--- config.mk ---
export PLATFORM = asap7
export DESIGN_NAME = rr_arbiter8
export DESIGN_NICKNAME = d
export VERILOG_FILES = /design/src/rtl/rr_arbiter8.sv
export SDC_FILE = /design/constraint.sdc
export NUM_CORES = 1
export LEC_CHECK = 0
export BUFFER_PORTS_ARGS = -buffer_cell BUFx4_ASAP7_75t_R
export CAP_MARGIN = 20
export CORE_MARGIN = 2
export CORE_UTILIZATION = 40
export CORNER = TC
export DETAILED_ROUTE_END_ITERATION = 12
export SLEW_MARGIN = 20
export SYNTH_ARGS = -nofsm -noshare
export SYNTH_HDL_FRONTEND = slang
export SYNTH_SLANG_ARGS = --single-unit
--- constraint.sdc ---
# times in ps, capacitances in fF
create_clock -name clk -period 595 [get_ports clk]
set_input_delay 59.5 -clock clk [delete_from_list [all_inputs] [get_ports clk]]
set_output_delay 59.5 -clock clk [all_outputs]
set_load 0.5 [all_outputs]
--- src/rtl/rr_arbiter8.sv ---
// rr_arbiter8: eight-client round-robin arbiter with a registered one-hot grant,
// its binary index, and an optional hold limit that forces rotation when other
// clients are waiting.
//
// Optional feature macro: RR_ARB_CNT_EN
//   defined   -> grant_cnt port present; counts every grant event (wraps).
//   undefined -> grant_cnt port and counter are absent.
//
// state | meaning
// ------+--------------------------------------------------------------
// IDLE  | no client granted; grant/grant_idx/grant_valid are all zero
// GRANT | grant_idx owns the resource; hold_cnt counts cycles held
module rr_arbiter8 #(
  parameter int MAX_HOLD = 4,
  parameter int HOLD_W   = 4,
  parameter int CNT_W    = 16
) (
  input  logic             clk,
  input  logic             rst,
  input  logic [7:0]       req,
  output logic [7:0]       grant,
  output logic [2:0]       grant_idx,
  output logic             grant_valid
`ifdef RR_ARB_CNT_EN
  ,
  output logic [CNT_W-1:0] grant_cnt
`endif
);

  typedef enum logic {
    IDLE  = 1'b0,
    GRANT = 1'b1
  } state_t;

  localparam logic              HOLD_LIMITED = (MAX_HOLD != 0);
  localparam logic [HOLD_W-1:0] MAX_HOLD_V   = HOLD_W'(MAX_HOLD);
  localparam logic [HOLD_W-1:0] HOLD_ONE     = HOLD_W'(1);

  state_t            state;
  logic [2:0]        ptr;
  logic [HOLD_W-1:0] hold_cnt;

  logic [7:0]        cand_mask;
  logic              win_found;
  logic [2:0]        win_idx;
  logic [2:0]        pos;

  logic              owner_req;
  logic              release_g;
  logic              at_limit;
  logic              preempt;
  logic              take;
  logic              go_idle;
  logic              hold_inc;

  // Rotating priority search starting at ptr. While a grant is held the
  // current owner is masked out, so a release or preempt always hands over to
  // a different client and a just-released bit can never win the same edge.
  always_comb begin
    cand_mask = (state == GRANT) ? (req & ~grant) : req;
    win_found = 1'b0;
    win_idx   = 3'd0;
    pos       = 3'd0;
    // Walk from the farthest offset down so the nearest set bit wins last.
    for (int i = 7; i >= 0; i--) begin
      pos = ptr + 3'(i);
      if (cand_mask[pos]) begin
        win_found = 1'b1;
        win_idx   = pos;
      end
    end
  end

  // Next-action decode: new grant event, return to idle, or keep holding.
  always_comb begin
    owner_req = req[grant_idx];
    release_g = (state == GRANT) && !owner_req;
    at_limit  = HOLD_LIMITED && (hold_cnt == MAX_HOLD_V);
    preempt   = (state == GRANT) && owner_req && at_limit && win_found;
    take      = ((state == IDLE) && win_found) ||
                (release_g && win_found) ||
                preempt;
    go_idle   = release_g && !win_found;
    hold_inc  = (state == GRANT) && HOLD_LIMITED && (hold_cnt != MAX_HOLD_V);
  end

  // Arbiter FSM with registered outputs; reset drops the grant immediately.
  always_ff @(posedge clk or posedge rst) begin
    if (rst) begin
      state       <= IDLE;
      grant       <= 8'h00;
      grant_idx   <= 3'd0;
      grant_valid <= 1'b0;
      ptr         <= 3'd0;
      hold_cnt    <= '0;
    end else if (take) begin
      state       <= GRANT;
      grant       <= 8'b1 << win_idx;
      grant_idx   <= win_idx;
      grant_valid <= 1'b1;
      ptr         <= win_idx + 3'd1;
      hold_cnt    <= HOLD_ONE;
    end else if (go_idle) begin
      state       <= IDLE;
      grant       <= 8'h00;
      grant_idx   <= 3'd0;
      grant_valid <= 1'b0;
      hold_cnt    <= '0;
    end else if (hold_inc) begin
      // Saturates at MAX_HOLD; with no limit the count is not needed.
      hold_cnt    <= hold_cnt + HOLD_ONE;
    end
  end

`ifdef RR_ARB_CNT_EN
  // Grant event counter, including preempts and no-bubble handovers.
  always_ff @(posedge clk or posedge rst) begin
    if (rst) begin
      grant_cnt <= '0;
    end else if (take) begin
      grant_cnt <= grant_cnt + CNT_W'(1);
    end
  end
`else
  // CNT_W only sizes the optional counter; keep it referenced in this build.
  if (CNT_W < 1) begin : g_no_cnt
  end
`endif

endmodule

* Word-level counts from Yosys, hierarchy flattened
Index checks and enable logic that the tools add are counted.
** Operators by class
- Bitwise gates (word level) :: 3
- Eq/ne operators :: 2
- Div/mod/pow operators :: 0
- Muxes and demuxes :: 44
- Multiply operators :: 0
- Shift-type cells :: 1
- Reduce and logical (&&, ||, !) cells :: 14
- Order comparisons :: 9
- Add/sub/neg operators :: 9
** Operator list (number)
- $lt 3x4->1 const B :: 9
- $mux 3 :: 10
- $bmux 1 s3 :: 9
- $mux 8 :: 3
- $mux 1 :: 19
- $add 3x3->3 const B :: 4
- $mux 4 :: 3
- $and 8x8->8 :: 1
- $logic_and 1x1->1 :: 8
- $not 8->8 :: 1
- $shl 1x3->8 const A :: 1
- $add 3x1->3 const B :: 2
- $add 3x2->3 const B :: 2
- $add 4x1->4 const B :: 1
- $eq 4x3->1 const B :: 1
- $ne 4x3->1 const B :: 1
- $reduce_bool 3->1 :: 1
- $logic_not 1->1 :: 2
- $logic_or 1x1->1 :: 2
- $reduce_bool 2->1 :: 1
- $not 1->1 :: 1
** Word-level totals
- ROM bits :: 0
- Memory bits (writable) :: 0
- Bits in latches :: 0
- Flip-flop bits (word level) :: 19
- Memories :: 0

* Depth between registers and ports, before layout
Gate-level depths: netlist of the first run.
- Depth after elaboration :: 17
- Mapped depth :: 12
- Gate-level depth less buffers :: 9

* Worst setup path before layout of the first run
No wires, ideal clock.
- Kind :: flip-flop to flip-flop
- From :: reg ptr[1]
- To :: reg grant[0]
- Slack :: 180.6 ps
- Arrival :: 392.8 ps
- Path buffers :: 2
- Period minus slack after synthesis :: 414.4 ps
- Cell stages (with the launch flop) :: 12
- Library setup time :: 21.5 ps
- Cell sequence :: DFFASRHQNx1 > BUFx2 > OAI21x1 > AO21x1 > OA33x2 > OA211x2 > AND4x1 > AND3x2 > NOR2x2 > NOR2x2 > BUFx3 > AO32x1
** Between the ends
- Word-level cells in the longest chain between the ends :: 15
- Elaborated cells between the ends (all ways) :: 49
** RTL lines
- start, declared :: line 40 : logic [2:0] ptr;
- start signal, assigned :: line 101 : ptr <= win_idx + 3'd1;
- $add 3x3->3 :: line 66 : pos = ptr + 3'(i);
- $bmux 1 s3 :: line 67 : if (cand_mask[pos]) begin
- $mux 1 (implied by the code) :: line 67
- $mux 1 (8 in series) :: line 67
- $logic_and 1x1->1 (on tied branches) :: line 80, 81
- $logic_or 1x1->1 :: line 80 : take = ((state == IDLE) && win_found) ||
- $logic_or 1x1->1 :: line 81 : (release_g && win_found) ||
- $mux 8 or $reduce_bool 2->1 (tied branches)
- end signal, assigned :: line 98 : grant <= 8'b1 << win_idx;
- end, declared :: line 21 : output logic [7:0] grant,
Several ways; a longest one is shown, not always the timed one. The select of a mux whose other input is x is not followed.
A chain may end at the register's enable or synchronous reset.

* Final worst setup path of the first run
- From :: reg ptr[0]
- To :: reg grant[7]
The elaborated chain is that of the path after synthesis.

==> results of run 1 <==
[sequential cells by signal, indices dropped and copies added, names as in the netlist]
signal / count
grant: 8
ptr: 3
state: 1
hold_cnt: 4
grant_idx: 3
[how the worst max path moves through the flow]
stage / from / to / cells after the start
after floorplan: ptr[1] / grant[0] / 11
after global placement: ptr[0] / ptr[1] / 10
after detailed placement: ptr[0] / ptr[1] / 10
after CTS: ptr[0] / ptr[1] / 10
after global routing: ptr[0] / grant[7] / 10
final: ptr[0] / grant[7] / 10
[metrics by stage]
| stage | area, um^2 | util | hold slack [ps] |
|---|---|---|---|
| 2_1_floorplan | 33.4 | - | 72.0 |
| 3_5_place_dp | 36.3 | 0.469 | 74.4 |
| 4_1_cts | 36.6 | 0.473 | 56.9 |
| 3_3_place_gp | 36.3 | 0.469 | 74.2 |
| 5_1_grt | 36.6 | 0.473 | 58.6 |
| 6_report | 36.6 | 0.473 | 55.4 |
[worst max-delay path, delay by kind of cell, from the launching register on]
| family | cells | cell delay (ps) |
|---|---|---|
| AOI/OAI and AO/OA | 6 | 237 |
| buffers and inverters | 2 | 134 |
| DFF | 1 | 66 |
| and+or+nand+nor | 2 | 63 |
[cells in the final DEF, fill, tap and decap left out, types with 3 or more instances in the layout]
cell type    instances
OA211x2             22
BUFx4               21
INVx1               19
DFFASRHQNx1         19
TIEHIx1             19
AND2x2              18
AND3x1              16
NAND2x1             14
OR3x1               13
OA21x2              13
OAI21x1             11
OR2x2               10
NOR2x1               9
AO32x1               9
AOI21x1              8
AO21x1               8
AO221x1              5
AO22x1               4
AO211x2              4
AOI221x1             4
AND4x1               4
BUFx2                4
NOR3x1               3
OA33x2               3
AO31x2               3
BUFx3                3
[cell families (layout without fill, tap and decap cells)]
kind of cell,after synthesis,after routing,synth area share
xor+xnor,5,5,0.0250
buf+inv,33,48,0.0684
compound gates,104,104,0.413
flops,19,19,0.221
simple gates,95,95,0.271
other cells,1,19,0.00134
[final cells by class]
cell class | count | area (um^2)
fill | 419 | 40.8
timing repair buffer | 24 | 2.41
sequential | 19 | 7.20
tie | 19 | 0.831
clock buffer | 4 | 0.292
inverter | 20 | 0.889
multi-input combinational | 204 | 23.2
tap | 64 | 1.87
[per-layer routing]
metal,track usage,share of wire,up-vias
M1,-,-,1020
M2,0.132,0.37,1526
M3,0.110,0.48,207
M4,0.0155,0.12,20
M5,0.0105,0.029,0
M6,0,0,0
M7,0,0,-
[synth_stat cells (all sizes together) (2+ instances only)]
master     count  area share
NAND2         14       0.038
XNOR2          3       0.015
NOR3           3       0.015
AO22           4       0.016
OR2           10       0.027
AOI221         4       0.025
AO32          10       0.036
INV           20       0.027
AO31           3       0.021
DFFASRHQN     19        0.22
OR3           14       0.038
XOR2           2      0.0098
OA211         22       0.079
AO221          5       0.022
AOI22          2      0.0089
AND3          18       0.049
OAI21         11       0.039
BUF           13       0.041
AOI211         2       0.011
AOI21          8       0.029
AO21          10       0.028
AND2          18       0.048
AND4           4       0.013
OA33           3       0.013
AO211          4       0.029
OR4            2      0.0063
OA21          13       0.041
NOR2          11       0.033
==> results by group, run 1 <==
Routing
  • Vias per cell: just under 8
  • M4 WL post-DR: around 95 um
  • Total number of vias: 2773
  • WL/cell: 2.23 um
  • Number of DRC markers in iteration 0: about 70
  • Post-route ant nets: 0
  • Wl on M2: 289 um
  • Initial DRT Pass Iterations: 4
  • Residual DRC: 0
  • Drt total wl: around 800 um
  • M3 wire length: approximately 380 um

Clocking
  • H-tree levels: 1
  • Setup Fix Bufs, Post-CTS: 0
  • Hold Buf Count CTS: 0
  • Clk root buf: BUFx2
  • # clock sinks: 19
  • Reg clk slew, reported paths: 32 ps
  • Post-CTS resize count: 0
  • TritonCTS clock tree: built
  • Clock Tree Buf Depth: 2
  • Clock Latency Late Sink: 45 ps
  • Total CTS buffers: 3

Critical path
  • Slowest stage delay, CP: between 90 and 100 ps
  • Required time worst endpoint: around 630 ps
  • CP Max Fanout: 22
  • Critical path arrival: about 550 ps
  • Reg2reg setup slack: 76 ps
  • Slowest cell on the critical path: INVx1
  • CP Cell Sequence: BUFx3 > INVx1 > AOI21x1 > OA33x2 > OA211x2 > AND4x1 > AO31x2 > AOI211x1 > AND3x2 > AO21x2
  • Critical Path Start Type: flip-flop
  • Crit. End Element: flip-flop
  • Setup Crit Path Kind: flip-flop to flip-flop
  • Reg2reg start: ptr[0]
  • Reg2reg end: grant[7]
  • R2R depth: 10

Status
  • Run status: completed

Yosys
  • Count of warnings emitted by yosys: 1
  • Main synth FF type: DFFASRHQNx1
  • Library cells used by synthesis: 44
  • Async SR Flop Fraction: 1.00
  • Register area share after synthesis: 0.221
  • Syn Std Cell Area: between 30 and 40 um^2
  • Post-synthesis register bit count: 19
  • Cells after Synth: between 200 and 300
  • Syn_area_per_cell: about 0.13 um^2

Cells and area
  • Final #Nets: between 300 and 400
  • Area Overhead vs Synth: 12.3%
  • Final instance count without filler cells: 354
  • Layout cell share with drive strength beyond 1: 0.400
  • Antenna Cells: 0

Die
  • Initial Utilization: 0.421
  • # IOs: 22
  • # rows: 32
  • Core ar.: around 77 um^2
  • Die Wd: 13.0 um
  • Die H: 13.0 um
  • Die Area: around 170 um^2

Timing
  • Hold Violations, Final: 0
  • Skew final: around 4.1 ps
  • Final WS setup: between 70 and 80 ps
  • Setup-failing EPs final: 0
  • Fin crit period: between 500 and 600 ps
  • Setup repair after global routing missed its margin: no
  • Max Slew Vio Count: 0
  • Fmax: 1.93 GHz
  • Setup TNS: 0 ps
  • Slew @ Worst Pin: ~170 ps
  • Slew margin rel.: 0.454
  • Fin crit share: 0.873

Placed design
  • Placed Instances: 350
  • DP Wirelength: 633 um
  • Setup WS pre-CTS: 86.9 ps
  • Final Wtd Congestion: approximately 0.64
  • Port buffer count: 21

Worst hold path
  • Hold crit path type: input pin to asynchronous set/reset pin

GRT
  • Gr ovfl total: 0
  • All-Layer GR Usage: 0.0553
  • Vias in the first global route: 2373
  • First-pass GRT wire length: 1220 um
  • Largest net degree at the start of global routing: 23

Job
  • Max cap viols: 0
Power of run 1 is left out: the tool's default activity adds up to more than one toggle a clock period on the data nets, which glitch-free logic cannot reach.
==> inputs of run 2 (changes only) <==
--- a/config.mk
+++ b/config.mk
@@ -5,9 +5,10 @@
 export SDC_FILE = /design/constraint.sdc
 export NUM_CORES = 1
 export LEC_CHECK = 0
+export ABC_AREA = 1
 export BUFFER_PORTS_ARGS = -buffer_cell BUFx4_ASAP7_75t_R
-export CAP_MARGIN = 20
-export CORE_MARGIN = 2
+export CAP_MARGIN = 30
+export CORE_MARGIN = 1
 export CORE_UTILIZATION = 40
 export CORNER = TC
 export DETAILED_ROUTE_END_ITERATION = 12
==> run 2 against run 1 <==
Effect of this change: setup slack better by 25 ps; die area fell by 30%; non-clock buffer count decreased by 1; first-iteration DRC count decreased by 61%; design area shrank 1.6%; hold slack worse by 3.0 ps; synthesized area shrank 2.4%; final cell count is 5.1% higher; highest routed layer unchanged.
==> results by group, run 2 <==
Clocking
  • H-tree levels: 1 (unchanged)
  • TritonCTS clock tree: built
  • Clock Tree Buf Depth: 2 (unchanged)
  • Total CTS buffers: 3 (unchanged)
  • Clock Latency Late Sink: 48 ps (+2 ps)
  • Hold Buf Count CTS: 0 (unchanged)
  • Setup Fix Bufs, Post-CTS: 0 (unchanged)
  • Clk root buf: BUFx2
  • Post-CTS resize count: 0 (unchanged)
  • Reg clk slew, reported paths: 36 ps (+3 ps)
  • # clock sinks: 19 (unchanged)

Routing
  • Wl on M2: 269 um (-6.9%)
  • Residual DRC: 0 (unchanged)
  • Drt total wl: 652 um (-17%)
  • Total number of vias: 2324 (-16%)
  • M3 wire length: 327 um (-14%)
  • M4 WL post-DR: 39 um (-59%)
  • WL/cell: 1.75 um (-21%)
  • Initial DRT Pass Iterations: 3 (-1)
  • Vias per cell: 6.25 (-20%)
  • Post-route ant nets: 0 (unchanged)
  • Number of DRC markers in iteration 0: 28 (-61%)

Critical path
  • Worst path buffer plus inverter count: 4 (+2)
  • Crit. End Element: flip-flop
  • Critical path's top delay family: buffers and inverters
  • Required time worst endpoint: 624 ps (-3 ps)
  • Slowest stage delay, CP: 114 ps (+22 ps)
  • Critical path arrival: 524 ps (-28 ps)
  • Critical Path Start Type: flip-flop
  • Reg2reg start: ptr[1]
  • Setup Crit Path Kind: flip-flop to flip-flop
  • CP Max Fanout: 11 (-50%)
  • CP Cell Sequence: INVx1 > OAI21x1 > AOI21x1 > INVx1 > NAND2x1 > NOR2x1 > AND3x1 > AOI21x1 > BUFx3 > INVx2 > OR3x2 > OAI21x1
  • Crit path from: ptr[1]
  • Reg2reg setup slack: 101 ps (+25 ps)
  • Slowest cell on the critical path: DFFASRHQNx1

Timing
  • Hold Violations, Final: 0 (unchanged)
  • Fin crit share: 0.831 (-0.0424)
  • Slew margin rel.: 0.498 (+0.0438)
  • Fmax: 2.02 GHz (+5.1%)
  • Setup-failing EPs final: 0 (unchanged)
  • Fin crit period: 494 ps (-25.2 ps)
  • Max Slew Vio Count: 0 (unchanged)
  • Setup TNS: 0 ps (unchanged)
  • Setup repair after global routing missed its margin: no
  • Slew @ Worst Pin: 161 ps (-14.0 ps)
  • Skew final: 4.46 ps (+0.389 ps)
  • Hold slack final: 52.4 ps (-3.02 ps)

Yosys
  • Count of warnings emitted by yosys: 1 (unchanged)
  • Synth top area share: 0.226 (+0.00546)
  • Most common cell in the netlist: OAI21x1
  • Top cells by area, synth: DFFASRHQNx1 23%, OAI21x1 17%, AOI21x1 14%, NOR2x1 10%, NAND2x1 6.9%
  • XOR/XNOR Fraction of Synth Area: 0.0201 (-0.00488)
  • Cells after Synth: 270 (+5.1%)
  • Simple-gate share of the synthesized area: 0.271 (-0.000620)
  • Largest family of logic cells by synthesized area: compound AO/OA/AOI/OAI gates
  • Register area share after synthesis: 0.226 (+0.00546)
  • Post-synthesis compound-gate area fraction: 0.382 (-0.0310)
  • Post-synthesis register bit count: 19 (unchanged)
  • Async SR Flop Fraction: 1.00 (unchanged)
  • Syn_area_per_cell: 0.118 um^2 (-7.1%)
  • Main synth FF type: DFFASRHQNx1
  • Post-synthesis adder-cell area fraction: 0 (unchanged)
  • Library cells used by synthesis: 30 (-32%)
  • Yosys top cell by area: DFFASRHQNx1
  • Post-synth top cells: 47 x OAI21x1, 37 x AOI21x1, 37 x INVx1, 37 x NOR2x1, 25 x NAND2x1
  • Syn Std Cell Area: 31.8 um^2 (-2.4%)

Cells and area
  • Final Core Density: 0.471 (-0.00185)
  • Commonest non-fill, non-tap cells in the layout: 47 x OAI21x1, 37 x AOI21x1, 37 x NOR2x1, 37 x INVx1, 25 x NAND2x1
  • Final #Nets: 319 (+6.0%)
  • Max reg flops: 8 (unchanged)
  • Top Registers: grant (8), hold_cnt (4)
  • Layout cell share with drive strength beyond 1: 0.214 (-0.186)
  • Final instance count without filler cells: 372 (+5.1%)
  • Area Overhead vs Synth: 13.2%
  • Commonest non-fill, non-tap cell in the layout: OAI21x1
  • Antenna Cells: 0 (unchanged)
  • Largest Register: grant

Placed design
  • Placed Instances: 368 (+5.1%)
  • Port buffer count: 21 (unchanged)
  • Final Wtd Congestion: 0.568 (-11%)
  • DP Wirelength: 558 um (-12%)

Die
  • # IOs: 22 (unchanged)
  • Die H: 10.9 um (-16%)
  • Die Wd: 10.9 um (-16%)
  • Core ar.: 76.5 um^2 (-1.2%)
  • Initial Utilization: 0.416 (-0.00515)
  • # rows: 32 (unchanged)
  • Die Area: 119 um^2 (-30%)

Worst hold path
  • Hold crit path type: input pin to asynchronous set/reset pin

GRT
  • Gr ovfl total: 0 (unchanged)
  • Largest net degree at the start of global routing: 20 (-13%)
  • All-Layer GR Usage: 0.0686 (+0.0133)
  • First-pass GRT wire length: 1070 um (-12%)
  • Vias in the first global route: 2153 (-9.3%)

Status
  • Run status: completed

Job
  • Max cap viols: 0 (unchanged)
## run 2: cell count changes in the layout (fill, tap and decap cells not counted), moves of 9 or more
| cell | previous run | this run |
|---|---|---|
| AO32x1 | 9 | 0 |
| NAND2x1 | 14 | 25 |
| AND3x1 | 16 | 3 |
| OR2x2 | 10 | 1 |
| AOI21x1 | 8 | 37 |
| OA211x2 | 22 | 0 |
| OAI21x1 | 11 | 47 |
| INVx1 | 19 | 37 |
| NOR2x1 | 9 | 37 |
| NAND2x2 | 0 | 9 |
| AND2x2 | 18 | 7 |
| OR3x1 | 13 | 0 |
## run 2: logic make-up after synthesis
logic type             after synthesis
AND/OR/NAND/NOR                     89
other                                1
flip-flops                          19
AO/OA/AOI/OAI                      108
XOR/XNOR                             4
buffers and inverters               49
## run 2: cell type report
| cell class | instances | area, um^2 |
|---|---|---|
| clock buffer | 4 | 0.423 |
| fill | 430 | 40.5 |
| inverter | 42 | 1.98 |
| multi-input combinational | 201 | 21.4 |
| sequential | 19 | 7.20 |
| tap | 64 | 1.87 |
| tie | 19 | 0.831 |
| timing repair buffer | 23 | 2.32 |
## run 2: worst paths after layout
| path | endpoint | cells past startpoint |
|---|---|---|
| worst max-delay path | grant[7] | 12 |
| worst min-delay path | hold_cnt[3] | 2 |
| worst max register to register | grant[7] | 12 |
| worst min register to register | grant_idx[2] | 1 |
| max in group asynchronous | ptr[2] | 2 |
| min in group clk | grant_idx[2] | 1 |
## run 2: routing by layer
layer	global-route usage	part of all wire	vias to the layer above
M6	0	0	0
M3	0.141	0.50	80
M2	0.162	0.41	1292
M4	0.0130	0.060	16
M5	0.0166	0.025	0
M1	-	-	936
M7	0	0	-
## run 2: per-stage QoR
stage                     cell area (um^2)  setup WS (ps)
after CTS                             36.1           99.5
after detailed placement              35.6            100
after global routing                  36.1           76.7
final                                 36.1            101
after floorplan                       32.6            169
after global placement                35.6            101
## run 2: worst register-to-register path: cells and delay by family (launching register included)
kind,cells,stage delay [ps]
buffers and inverters,4,152
AO/OA/AOI/OAI,4,90
AND/OR/NAND/NOR,4,121
flip-flops,1,114
Power of run 2 is left out for the same reason.
==> inputs of run 3 (changes only) <==
--- a/config.mk
+++ b/config.mk
@@ -5,7 +5,7 @@
 export SDC_FILE = /design/constraint.sdc
 export NUM_CORES = 1
 export LEC_CHECK = 0
-export ABC_AREA = 1
+export ABC_AREA = 0
 export BUFFER_PORTS_ARGS = -buffer_cell BUFx4_ASAP7_75t_R
 export CAP_MARGIN = 30
 export CORE_MARGIN = 1
==> constraint.sdc (replaced) <==
# times in ps, capacitances in fF
create_clock -name clk -period 480 [get_ports clk]
set_input_delay 48 -clock clk [delete_from_list [all_inputs] [get_ports clk]]
set_output_delay 48 -clock clk [all_outputs]
set_load 0.5 [all_outputs]
==> run 3 against run 2 <==
Effect of this change: sequential cell count unchanged; clock-buffer cell count unchanged; hold slack got worse by 8.3 ps; critical endpoint unchanged; highest routed layer unchanged.
==> results by group, run 3 (same netlist as run 1, synthesis figures left out) <==
Critical path
  • Reg2reg end: grant[7]
  • Critical path arrival: 491 ps (-33 ps)
  • CP Max Fanout: 11 (unchanged)
  • Crit. End Element: flip-flop
  • Critical Path Start Type: flip-flop
  • Setup Crit Path Kind: flip-flop to flip-flop
  • Reg2reg start: ptr[2]
  • Reg2reg setup slack: 19 ps (-82 ps)
  • Required time worst endpoint: 509 ps (-115 ps)
  • R2R depth: 9 (-3)

Cells and area
  • Top Registers: grant (8), hold_cnt (4)
  • Largest Register: grant
  • Commonest non-fill, non-tap cell in the layout: OA211x2
  • Area Overhead vs Synth: 14.0%
  • Final Core Density: 0.466 (-0.00555)
  • Antenna Cells: 0 (unchanged)
  • Final instance count without filler cells: 361 (-3.0%)
  • Layout cell share with drive strength beyond 1: 0.410 (+0.196)
  • Max reg flops: 8 (unchanged)
  • Final #Nets: 306 (-4.1%)
  • Commonest non-fill, non-tap cells in the layout: 22 x OA211x2, 21 x BUFx4, 19 x INVx1, 19 x DFFASRHQNx1, 19 x TIEHIx1

Clocking
  • Hold Buf Count CTS: 0 (unchanged)
  • TritonCTS clock tree: built
  • Total CTS buffers: 3 (unchanged)
  • Clock Tree Buf Depth: 2 (unchanged)
  • # clock sinks: 19 (unchanged)
  • Post-CTS resize count: 0 (unchanged)
  • Setup Fix Bufs, Post-CTS: 0 (unchanged)
  • Clk root buf: BUFx2
  • H-tree levels: 1 (unchanged)
  • Reg clk slew, reported paths: 32 ps (-4 ps)
  • Clock Latency Late Sink: 45 ps (-2 ps)

GRT
  • Gr ovfl total: 0 (unchanged)
  • First-pass GRT wire length: 1220 um (+14%)
  • Vias in the first global route: 2363 (+9.8%)
  • Largest net degree at the start of global routing: 23 (+15%)
  • All-Layer GR Usage: 0.0771 (+0.00845)

Die
  • Die Area: 122 um^2 (+2.0%)
  • Core ar.: 79.9 um^2 (+4.4%)
  • Die Wd: 11.0 um (+1.0%)
  • Initial Utilization: 0.409 (-0.00762)
  • Die H: 11.0 um (+1.0%)
  • # IOs: 22 (unchanged)
  • # rows: 33 (+3.1%)

Timing
  • Final WS setup: 18.6 ps (-82.2 ps)
  • Fin crit period: 461 ps (-32.8 ps)
  • Slew @ Worst Pin: 159 ps (-1.34 ps)
  • Max Slew Vio Count: 0 (unchanged)
  • Setup repair after global routing missed its margin: no
  • Skew final: 4.27 ps (-0.197 ps)
  • Fmax: 2.17 GHz (+7.1%)
  • Setup TNS: 0 ps (unchanged)
  • Slew margin rel.: 0.502 (+0.00418)
  • Fin crit share: 0.961 (+0.131)
  • Hold Violations, Final: 0 (unchanged)
  • Setup-failing EPs final: 0 (unchanged)

Routing
  • Number of DRC markers in iteration 0: 74 (+160%)
  • Vias per cell: 7.69 (+23%)
  • Residual DRC: 0 (unchanged)
  • WL/cell: 2.20 um (+26%)
  • Drt total wl: 795 um (+22%)
  • Post-route ant nets: 0 (unchanged)
  • Initial DRT Pass Iterations: 4 (+1)
  • Total number of vias: 2775 (+19%)

Placed design
  • Setup WS pre-CTS: 31.9 ps (-68.1 ps)
  • Port buffer count: 21 (unchanged)
  • DP Wirelength: 642 um (+15%)
  • Final Wtd Congestion: 0.625 (+10%)
  • Placed Instances: 357 (-3.0%)

Worst hold path
  • Hold crit path type: input pin to asynchronous set/reset pin

Job
  • Max cap viols: 0 (unchanged)

Status
  • Run status: completed
-- run 3: changes by cell type in the layout (fill, tap and decap cells not counted), sizes merged, moves of 10 or more --
cell and delta:
OR3 +13, NAND2 -20, AOI21 -29, OA211 +22, AO32 +10, AND3 +15, AND2 +10, NOR2 -27
INV -22, OAI21 -36
-- run 3: routing by layer --
layer	global-route usage	vias up	wire (um)
M7	0	-	0
M6	0	0	0
M5	0.0181	0	22
M4	0.0105	21	64
M3	0.155	166	389
M2	0.189	1557	318
M1	-	1031	-
-- run 3: area by class of cell --
type,count,area [um^2]
fillers,457,42.7
multi-input cells,204,23.2
flip-flops and latches,19,7.20
repair buffers,29,2.90
well taps,66,1.92
inverters,20,0.889
tie cells,19,0.831
clock buffers,4,0.292
-- run 3: through the flow --
stage | hold WS [ps] | cell area, um^2
after floorplan | 64.9 | 33.4
after global placement | 74.6 | 36.9
after detailed placement | 74.3 | 36.9
after CTS | 45.5 | 37.2
after global routing | 47.5 | 37.2
final | 44.1 | 37.2
-- run 3: worst max-delay path, cell delays in order, from the launching register on --
cell	delay, ps
DFFASRHQNx1	106
OR3x1	58
AO21x1	31
OA33x2	52
OA211x2	49
AND4x1	27
AO31x2	25
AOI211x1	36
AND3x2	38
AO21x2	18
-- run 3: worst max path at each step --
stage | startpoint | to | slack (ps) | cells after the start
2_1_floorplan | ptr[1] | grant[0] | 66 | 11
3_3_place_gp | ptr[0] | grant[7] | 31 | 10
3_5_place_dp | ptr[0] | grant[7] | 32 | 10
4_1_cts | ptr[2] | grant[7] | 26 | 9
5_1_grt | ptr[2] | grant[7] | 11 | 9
6_report | ptr[2] | grant[7] | 19 | 9
Power of run 3 is left out for the same reason.
